## src/rtl/bitonic_4_loader.sv

```systemverilog
// Groups a stream of labelled elements into bitonic 4-tuples:
// the first pair is sorted one way and the second pair the other way.
module bitonic_4_loader #(
  parameter int DATA_WIDTH  = 8,
  parameter int LABEL_WIDTH = 1,
  parameter bit SIGNED      = 1'b0,
  parameter bit ASCENDING   = 1'b1
) (
  input  logic                   clk,
  input  logic                   rst,
  input  logic                   s_valid,
  output logic                   s_ready,
  input  logic [DATA_WIDTH-1:0]  s_data,
  input  logic [LABEL_WIDTH-1:0] s_label,
  input  logic                   s_last,
  output logic [DATA_WIDTH-1:0]  x_0,
  output logic [DATA_WIDTH-1:0]  x_1,
  output logic [DATA_WIDTH-1:0]  x_2,
  output logic [DATA_WIDTH-1:0]  x_3,
  output logic [LABEL_WIDTH-1:0] x_label_0,
  output logic [LABEL_WIDTH-1:0] x_label_1,
  output logic [LABEL_WIDTH-1:0] x_label_2,
  output logic [LABEL_WIDTH-1:0] x_label_3,
  output logic                   x_valid,
  output logic [15:0]            group_cnt
);

  localparam int DW = DATA_WIDTH;
  localparam int LW = LABEL_WIDTH;

  // Pad value always sorts to the tail of the first pair.
  localparam logic [DW-1:0] PAD =
    ASCENDING ? (SIGNED ? {1'b0, {(DW-1){1'b1}}} : {DW{1'b1}})
              : (SIGNED ? {1'b1, {(DW-1){1'b0}}} : {DW{1'b0}});

  function automatic logic lt(input logic [DW-1:0] a,
                              input logic [DW-1:0] b);
    if (SIGNED) return $signed(a) < $signed(b);
    else        return a < b;
  endfunction

  logic [1:0]    slot_q, slot_d;
  logic [DW-1:0] hd_q, hd_d;
  logic [LW-1:0] hl_q, hl_d;
  logic [DW-1:0] l0_q, l0_d, l1_q, l1_d;
  logic [LW-1:0] ll0_q, ll0_d, ll1_q, ll1_d;
  logic [DW-1:0] x0_q, x0_d, x1_q, x1_d;
  logic [DW-1:0] x2_q, x2_d, x3_q, x3_d;
  logic [LW-1:0] xl0_q, xl0_d, xl1_q, xl1_d;
  logic [LW-1:0] xl2_q, xl2_d, xl3_q, xl3_d;
  logic          xv_q, xv_d;
  logic [15:0]   cnt_q, cnt_d;

  logic          acc, emit, sw1, sw2;
  logic [DW-1:0] a1, b1, a2, b2, p0, p1, q0, q1;
  logic [LW-1:0] al1, bl1, al2, bl2, pl0, pl1, ql0, ql1;

  assign s_ready = rst;

  always_comb begin
    acc  = s_valid & s_ready;
    emit = acc & (s_last | (slot_q == 2'd3));

    a1  = (slot_q == 2'd0) ? s_data : hd_q;
    al1 = (slot_q == 2'd0) ? s_label : hl_q;
    b1  = (slot_q == 2'd0) ? PAD : s_data;
    bl1 = (slot_q == 2'd0) ? '0 : s_label;
    sw1 = ASCENDING ? lt(b1, a1) : lt(a1, b1);
    p0  = sw1 ? b1 : a1;
    p1  = sw1 ? a1 : b1;
    pl0 = sw1 ? bl1 : al1;
    pl1 = sw1 ? al1 : bl1;

    a2  = (slot_q == 2'd3) ? hd_q :
          (slot_q == 2'd2) ? s_data : PAD;
    al2 = (slot_q == 2'd3) ? hl_q :
          (slot_q == 2'd2) ? s_label : '0;
    b2  = (slot_q == 2'd3) ? s_data : PAD;
    bl2 = (slot_q == 2'd3) ? s_label : '0;
    sw2 = ASCENDING ? lt(a2, b2) : lt(b2, a2);
    q0  = sw2 ? b2 : a2;
    q1  = sw2 ? a2 : b2;
    ql0 = sw2 ? bl2 : al2;
    ql1 = sw2 ? al2 : bl2;
  end

  always_comb begin
    slot_d = slot_q;
    hd_d   = hd_q;
    hl_d   = hl_q;
    l0_d   = l0_q;
    l1_d   = l1_q;
    ll0_d  = ll0_q;
    ll1_d  = ll1_q;
    x0_d   = x0_q;
    x1_d   = x1_q;
    x2_d   = x2_q;
    x3_d   = x3_q;
    xl0_d  = xl0_q;
    xl1_d  = xl1_q;
    xl2_d  = xl2_q;
    xl3_d  = xl3_q;
    xv_d   = 1'b0;
    cnt_d  = cnt_q;
    if (acc) begin
      if (slot_q[0] == 1'b0) begin
        hd_d = s_data;
        hl_d = s_label;
      end
      if (slot_q == 2'd1) begin
        l0_d  = p0;
        l1_d  = p1;
        ll0_d = pl0;
        ll1_d = pl1;
      end
      if (emit) begin
        x0_d   = slot_q[1] ? l0_q : p0;
        x1_d   = slot_q[1] ? l1_q : p1;
        xl0_d  = slot_q[1] ? ll0_q : pl0;
        xl1_d  = slot_q[1] ? ll1_q : pl1;
        x2_d   = q0;
        x3_d   = q1;
        xl2_d  = ql0;
        xl3_d  = ql1;
        xv_d   = 1'b1;
        cnt_d  = cnt_q + 16'd1;
        slot_d = 2'd0;
      end else begin
        slot_d = slot_q + 2'd1;
      end
    end
  end

  always_ff @(posedge clk or negedge rst) begin
    if (!rst) begin
      slot_q <= '0;
      hd_q   <= '0;
      hl_q   <= '0;
      l0_q   <= '0;
      l1_q   <= '0;
      ll0_q  <= '0;
      ll1_q  <= '0;
      x0_q   <= '0;
      x1_q   <= '0;
      x2_q   <= '0;
      x3_q   <= '0;
      xl0_q  <= '0;
      xl1_q  <= '0;
      xl2_q  <= '0;
      xl3_q  <= '0;
      xv_q   <= 1'b0;
      cnt_q  <= '0;
    end else begin
      slot_q <= slot_d;
      hd_q   <= hd_d;
      hl_q   <= hl_d;
      l0_q   <= l0_d;
      l1_q   <= l1_d;
      ll0_q  <= ll0_d;
      ll1_q  <= ll1_d;
      x0_q   <= x0_d;
      x1_q   <= x1_d;
      x2_q   <= x2_d;
      x3_q   <= x3_d;
      xl0_q  <= xl0_d;
      xl1_q  <= xl1_d;
      xl2_q  <= xl2_d;
      xl3_q  <= xl3_d;
      xv_q   <= xv_d;
      cnt_q  <= cnt_d;
    end
  end

  assign x_0       = x0_q;
  assign x_1       = x1_q;
  assign x_2       = x2_q;
  assign x_3       = x3_q;
  assign x_label_0 = xl0_q;
  assign x_label_1 = xl1_q;
  assign x_label_2 = xl2_q;
  assign x_label_3 = xl3_q;
  assign x_valid   = xv_q;
  assign group_cnt = cnt_q;

endmodule

```

## config.mk

```make
export PLATFORM = asap7
export DESIGN_NAME = bitonic_4_loader
export DESIGN_NICKNAME = d
export VERILOG_FILES = /design/src/rtl/bitonic_4_loader.sv
export SDC_FILE = /design/constraint.sdc
export NUM_CORES = 1
export LEC_CHECK = 0
export ABC_AREA = 0
export BUFFER_PORTS_ARGS = -buffer_cell BUFx2_ASAP7_75t_R
export CELL_PAD_IN_SITES_DETAIL_PLACEMENT = 0
export CELL_PAD_IN_SITES_GLOBAL_PLACEMENT = 1
export CORE_AREA = 1 1 13.3 13.5
export CORNER = BC
export CTS_BUF_LIST = BUFx8_ASAP7_75t_R
export DETAILED_ROUTE_END_ITERATION = 10
export DIE_AREA = 0 0 14.3 14.5
export MAX_ROUTING_LAYER = M5
export PLACE_DENSITY = 0.82
export SETUP_SLACK_MARGIN = 50.0
export SYNTH_ARGS = -nofsm -noshare
export SYNTH_HDL_FRONTEND = slang
export SYNTH_SLANG_ARGS = --single-unit
```

## constraint.sdc

```tcl
# times in ps, capacitances in fF
create_clock -name clk -period 275 [get_ports clk]
set_clock_uncertainty 15 [all_clocks]
set_input_delay 13.75 -clock clk [delete_from_list [all_inputs] [get_ports clk]]
set_output_delay 13.75 -clock clk [all_outputs]
set_load 0.5 [all_outputs]
```

==> run_results.csv, run 1 <==
group,metric,value,unit
detailed_routing,drc_errors,0,
critical_path,r2r_slack,20,ps
clock_network,cts_tree,"done",
sta,hold_slack,1.16,ps
global_route,grt_overflow_total,0,
global_route,grt_pass1_wl,2540,um
global_route,grt_start_max_net_pins,53,
critical_path,r2r-start,"slot_q[0]$_DFFE_PN0P_",
clock_network,clockBufferDepth,2,
sta,tns,0,ps
pwr,swShare,34.9,%
sta,max_freq,3930,MHz
layout,utilization,58.5,%
global_route,grt_pass1_vias,5012,
placement,portBuffers,66,
global_route,grt_usage,12.3,%
sta,worst_pin_slew,141,ps
logic_synthesis,synth_area,72.9,um^2
logic_synthesis,seq_area_frac_synth,42.7,%
logic_synthesis,synth_area_leaders,"DFFASRHQNx1 43%, AND2x2 5.3%, AOI221x1 5.0%, AO21x1 4.3%, BUFx2 4.1%",
logic_synthesis,synth_cell_types,36,
global_route,grt_util_m2,22.2,%
logic_synthesis,ys_ff_latch,82,
sta,grt_setup_unrepaired,"true",
worst_hold_path,holdPathStages,3,
critical_path,path_max_fanout,8,
logic_synthesis,synthArstFlopShare,100,%
logic_synthesis,synth_cells,514,
layout,nets,707,
worst_hold_path,min_from,"s_data[2]",
pwr,p_leak,47.6,nW
sta,fin_crit_sh,92.6,%
pwr,clock_power_share,18.1,%
pwr,p_per_area,20000,mW/mm^2
logic_synthesis,syn_area_per_cell,0.142,um^2
detailed_routing,wl_per_cell,2.01,um
floorplan,dieArea,207,um^2
global_route,grt_use_m3,19.1,%
placement,finalWeightedCongestion,0.581,
layout,area_delta_synth_final,22.2,%
clock_network,cts.sinks,82,
global_route,grt_use_m4,1.74,%
clock_network,cts_made_buffers,9,
critical_path,rr_worst_depth,10,
floorplan,die_y,14.5,um
logic_synthesis,synth_top_cells_by_count,"82 x DFFASRHQNx1, 68 x INVx1, 44 x AND2x2, 41 x BUFx2, 36 x AO21x1",
placement,dp_hpwl,1070,um
clock_network,clkTransAtPathRegs,12,ps
floorplan,core_area,152,um^2
layout,finalInstanceArea,89.0,um^2
critical_path,worstSetupStartpointType,"flop",
logic_synthesis,synth_top_area_share,42.7,%
sta,setup_viol,0,
placement,placed_cell_area,82.5,um^2
critical_path,critical_path_required,286,ps
detailed_routing,drt_iter0_drc,126,
critical_path,r2r-end,"x_label_1$_DFFE_PN0P_",
run_status,status,"complete, no violations",
pwr,pwr-share-comb,41.2,%
sta,relSlewSlack,55.8,%
critical_path,timing_worst_setup_path_type,"flop to flop",
floorplan,die_x,14.3,um
logic_synthesis,ys.flop_type,"DFFASRHQNx1",
detailed_routing,ant_nets,0,
pwr,intPower,1.16,mW
layout,final_layout_size_suffix_gt1_share,37.6,%
critical_path,setup.worst_path.start,"slot_q[0]$_DFFE_PN0P_",
clock_network,insertion_delay,41,ps
detailed_routing,viasPerCell,6.83,
sta,period_needed,255,ps
pwr,p_seq_share,40.7,%
worst_hold_path,hold_class,"primary input to flop",
critical_path,arrival,265,ps
logic_synthesis,synth.largest_area_cell,"DFFASRHQNx1",
logic_synthesis,synth.most_common_cell,"DFFASRHQNx1",
critical_path,crit_path_end_kind,"flop",
floorplan,start_util,47.9,%
worst_hold_path,holdPathEnd,"x_3[2]$_DFFE_PN0P_",
floorplan,num_rows,46,
logic_synthesis,ys_warn_count,1,
layout,antennaDiodeCount,0,
detailed_routing,first_pass_iters,3,
floorplan,io_pins,67,
sta,hold_viol,0,
sta,maxSlewViolCount,0,
global_route,gr-max-usage-layer,"M2",
pwr,power_switching,0.623,mW
detailed_routing,wl,1590,um
detailed_routing,num_vias,5385,
clock_network,htree_levels,3,
pwr,ir_worst_vdd,4320,uV
flow_run,maxCapViolCount,0,
clock_network,cts-root-buf,"BUFx8",
## timing repair
action / CTS / global route
setup buffers: 12 / 7
pin swaps: 14 / 16
hold buffers: 25 / 1
endpoints found under the hold margin: 101 / 1
gates cloned: 5 / 0
resized for setup: 6 / 12
setup endpoints to repair: 54 / 62
## area by class of cell
class                           count  area (um^2)
Clock buffer                       10         1.75
Tie cell                           82         3.59
Timing Repair Buffer              135         10.9
Fill cell                         826         63.2
Multi-Input combinational cell    316         35.8
Clock inverter                      4        0.248
Tap cell                           92         2.68
Inverter                           68         3.00
Sequential cell                    82         31.1
## sequential cells by signal (all words and copies together) (netlist names)
register,flops
group_cnt,16
hd_q,8
l0_q,8
l1_q,8
x_0,8
x_1,8
x_2,8
x_3,8
slot_q,2
hl_q,1
ll0_q,1
ll1_q,1
x_label_0,1
x_label_1,1
x_label_2,1
x_label_3,1
x_valid,1
## power groups by stage
stage / registers, mW / clock network (mW) / logic (mW)
2_1_floorplan: 0.708 / 0 / 0.580
3_3_place_gp: 0.734 / 0 / 0.679
3_5_place_dp: 0.738 / 0 / 0.686
4_1_cts: 0.726 / 0.327 / 0.726
5_1_grt: 0.735 / 0.339 / 0.770
6_report: 0.726 / 0.324 / 0.735
## logic make-up (layout without fill, tap and decap cells)
kind of cell / count (synthesis) / count (layout) / share of synthesized area [%]
simple gates: 156 / 156 / 19.6
compound gates: 146 / 148 / 25.8
buf+inv: 117 / 217 / 9.26
flops: 82 / 82 / 42.7
xor+xnor: 12 / 12 / 2.64
other cells: 1 / 82 / 0.0600
## worst max-delay path by stage
stage                                endpoint  slack (ps)  depth (start not counted)
CTS                        x_3[6]$_DFFE_PN0P_          23                          9
finish                  x_label_1$_DFFE_PN0P_          20                         10
floorplan           group_cnt[12]$_DFFE_PN0P_          33                          9
detailed placement         x_1[2]$_DFFE_PN0P_          11                          7
global route            x_label_1$_DFFE_PN0P_          15                         10
global placement           x_1[1]$_DFFE_PN0P_          16                          7
## per-stage QoR
step           power (mW)  worst slack [ps]  instances
5_1_grt              1.84              14.7        789
6_report             1.78              20.4        789
2_1_floorplan        1.29              33.4        595
3_5_place_dp         1.42              10.7        725
4_1_cts              1.78              22.8        781
3_3_place_gp         1.41              15.6        725
## routing by layer
layer  wire length, um  vias to the layer above
M1                   -                     2038
M2                 621                     2983
M3                 795                      311
M4                 118                       53
M5                  50                        0
M6                   0                        0
M7                   0                        -
## worst max-delay path, cell delays in order, from the launching register on
cell and delay [ps]:
DFFASRHQNx1 47, BUFx3 20, BUFx6f 16, AND2x2 21, AO21x1 17, OR3x2 29
NAND2x2 13, BUFx3 19, BUFx3 15, AOI22x1 12, AOI221x1 14
## placed cells by master, fill, tap and decap left out, drive strengths merged, types with 3 or more instances in the layout
master and instances:
AND4 3, AOI22 11, AOI221 18, AOI21 21
OR5 4, NOR3 4, OAI21 7, AO32 9
XNOR2 12, AO21 37, TIEHI 82, OA211 9
OA21 15, OR3 15, OAI22 3, BUF 145
NOR2 23, NAND2 16, AND2 44, OR2 5
OR4 9, AND3 32, DFFASRHQN 82, AO22 7
INV 72, AO31 3
Note: power is estimated with default switching activity, not from simulation.
==> run 2: changes to the inputs <==
--- a/config.mk
+++ b/config.mk
@@ -9,13 +9,13 @@
 export BUFFER_PORTS_ARGS = -buffer_cell BUFx2_ASAP7_75t_R
 export CELL_PAD_IN_SITES_DETAIL_PLACEMENT = 0
 export CELL_PAD_IN_SITES_GLOBAL_PLACEMENT = 1
-export CORE_AREA = 1 1 13.3 13.5
+export CORE_AREA = 1 1 14 14.2
 export CORNER = BC
 export CTS_BUF_LIST = BUFx8_ASAP7_75t_R
 export DETAILED_ROUTE_END_ITERATION = 10
-export DIE_AREA = 0 0 14.3 14.5
+export DIE_AREA = 0 0 15 15.2
 export MAX_ROUTING_LAYER = M5
-export PLACE_DENSITY = 0.82
+export PLACE_DENSITY = 0.78
 export SETUP_SLACK_MARGIN = 50.0
 export SYNTH_ARGS = -nofsm -noshare
 export SYNTH_HDL_FRONTEND = slang
==> constraint.sdc (replaced) <==
# times in ps, capacitances in fF
create_clock -name clk -period 230 [get_ports clk]
set_clock_uncertainty 15 [all_clocks]
set_input_delay 11.5 -clock clk [delete_from_list [all_inputs] [get_ports clk]]
set_output_delay 11.5 -clock clk [all_outputs]
set_load 0.5 [all_outputs]
==> run_results.csv, run 2 (synthesis results as in run 1) <==
group,metric,value,unit
layout,area_delta_synth_final,31.5,%
layout,multiInputGateArea,36.5,um^2
layout,final_common_cell,"BUFx2",
critical_path,r2r-end,"group_cnt[12]$_DFFE_PN0P_",
clock_network,insertion_delay,42,ps
sta,setup_viol,56,
pwr,ir_worst_vdd,6080,uV
critical_path,max_stage_delay,52,ps
layout,layout_common_cells,"90 x BUFx2, 82 x DFFASRHQNx1, 82 x TIEHIx1, 67 x INVx1, 66 x BUFx3",
floorplan,start_util,43.4,%
worst_hold_path,hold_class,"primary input to flop",
layout,antennaDiodeCount,0,
critical_path,arrival,255,ps
critical_path,worstSetupStartpointType,"flop",
detailed_routing,drc_errors,0,
layout,nets,757,
floorplan,core_area,168,um^2
flow_run,maxCapViolCount,0,
sta,worst_pin_slew,109,ps
critical_path,rr_worst_depth,7,
sta,layout_setup_ws,-11.9,ps
detailed_routing,ant_nets,0,
global_route,grt_pass1_wl,2600,um
layout,fill_cells,873,
sta,max_freq,4130,MHz
worst_hold_path,holdPathStages,4,
clock_network,clkTransAtPathRegs,13,ps
sta,tns,-416,ps
detailed_routing,wl_per_cell,1.97,um
layout,largest_reg_flops,16,
layout,final_layout_size_suffix_gt1_share,42.8,%
global_route,grt_usage,11.5,%
floorplan,io_pins,67,
sta,relSlewSlack,65.9,%
floorplan,num_rows,48,
sta,maxSlewViolCount,0,
clock_network,cts_made_buffers,9,
critical_path,r2r-start,"slot_q[1]$_DFFE_PN0P_",
sta,fin_crit_sh,105,%
floorplan,die_y,15.2,um
critical_path,path_cells,"BUFx6f -> OR2x2 -> AO21x2 -> OR5x1 -> OR4x1 -> OR3x1 -> AOI21x1",
critical_path,path_max_fanout,8,
placement,place_ws,-13.9,ps
global_route,grt_overflow_total,0,
detailed_routing,drt_iter0_drc,160,
sta,hold_viol,0,
worst_hold_path,min_from,"s_data[6]",
critical_path,timing_worst_setup_path_type,"flop to flop",
clock_network,htree_levels,3,
sta,period_needed,242,ps
placement,finalWeightedCongestion,0.614,
clock_network,cts.sinks,82,
critical_path,crit_path_end_kind,"flop",
critical_path,r2r_slack,-12,ps
placement,portBuffers,66,
clock_network,cts-root-buf,"BUFx8",
pwr,p_per_area,23600,mW/mm^2
pwr,p_leak,54.7,nW
critical_path,cp_slowest_cell,"DFFASRHQNx1",
critical_path,critical_path_required,243,ps
floorplan,die_x,15,um
global_route,grt_pass1_vias,5234,
detailed_routing,wl,1660,um
detailed_routing,first_pass_iters,4,
clock_network,clockBufferDepth,2,
run_status,status,"finished, violations left",
run_status,violations,"setup timing",
worst_hold_path,holdPathEnd,"l1_q[6]$_DFFE_PN0P_",
detailed_routing,num_vias,5652,
placement,dp_hpwl,1120,um
floorplan,dieArea,228,um^2
layout,final-seq-area,31.1,um^2
detailed_routing,viasPerCell,6.70,
global_route,grt_start_max_net_pins,78,
clock_network,cts_tree,"done",
sta,grt_setup_unrepaired,"true",
==> run 2: cell types whose count changed in the layout (fill, tap and decap cells not counted), moves of 4 or more <==
cell	before	now
BUFx12f	0	4
BUFx2	95	90
BUFx3	32	66
BUFx4f	1	5
BUFx6f	7	19
NOR2x1	21	14
NOR2x2	2	9
==> run 2: report_power, final <==
part	internal, mW	total [mW]	switching [mW]
Clock	0.189	0.388	0.199
Combinational	0.551	1.01	0.462
Sequential	0.738	0.864	0.127
Total	1.48	2.26	0.787
==> run 2: cell type report <==
type	count	share of cell area (%)
inverter	68	3.18
multi-input combinational	316	38.1
clock buffer	9	1.64
clock inverter	6	0.441
tie	82	3.74
timing repair buffer	185	17.6
sequential	82	32.4
tap	96	2.92
==> run 2: how the worst max path moves through the flow <==
stage	end	startpoint
final	group_cnt[12]$_DFFE_PN0P_	slot_q[1]$_DFFE_PN0P_
after CTS	x_1[0]$_DFFE_PN0P_	slot_q[0]$_DFFE_PN0P_
after global routing	group_cnt[12]$_DFFE_PN0P_	slot_q[0]$_DFFE_PN0P_
after floorplan	group_cnt[12]$_DFFE_PN0P_	slot_q[0]$_DFFE_PN0P_
after global placement	x_3[6]$_DFFE_PN0P_	slot_q[0]$_DFFE_PN0P_
after detailed placement	group_cnt[12]$_DFFE_PN0P_	slot_q[1]$_DFFE_PN0P_
==> run 2: critical path: cells and delay by family (launching register included) <==
kind	cells	cell delay, ps
AO/OA/AOI/OAI	2	29
flip-flops	1	52
buffers and inverters	1	21
AND/OR/NAND/NOR	4	110
==> run 2: metal layers <==
metal | share of wire [%] | track usage (%) | up-vias | wire, um
M7 | 0 | - | - | 0
M6 | 0 | - | 0 | 0
M5 | 3.6 | 3.13 | 0 | 59
M4 | 7.9 | 1.82 | 46 | 131
M3 | 50 | 18.4 | 331 | 833
M2 | 38 | 19.8 | 3136 | 635
M1 | - | - | 2139 | -
==> run 2: repair_timing <==
item	in CTS	in global routing
endpoints found under the setup margin	70	80
resized for setup	38	19
pin swaps	16	13
endpoints found under the hold margin	35	0
setup buffers	17	5
hold buffers	24	0
gates cloned	6	4
==> run 2: per-stage QoR <==
step	total power [mW]	std cells	instance area, um^2	util (%)	hold WS [ps]
2_1_floorplan	1.56	595	78.7	-	-20.4
6_report	2.26	844	95.8	57.1	3.01
3_5_place_dp	1.79	773	87.1	51.8	17.0
4_1_cts	2.24	835	94.2	56.1	1.05
5_1_grt	2.34	844	95.8	57.1	3.35
3_3_place_gp	1.78	773	87.1	51.8	16.9
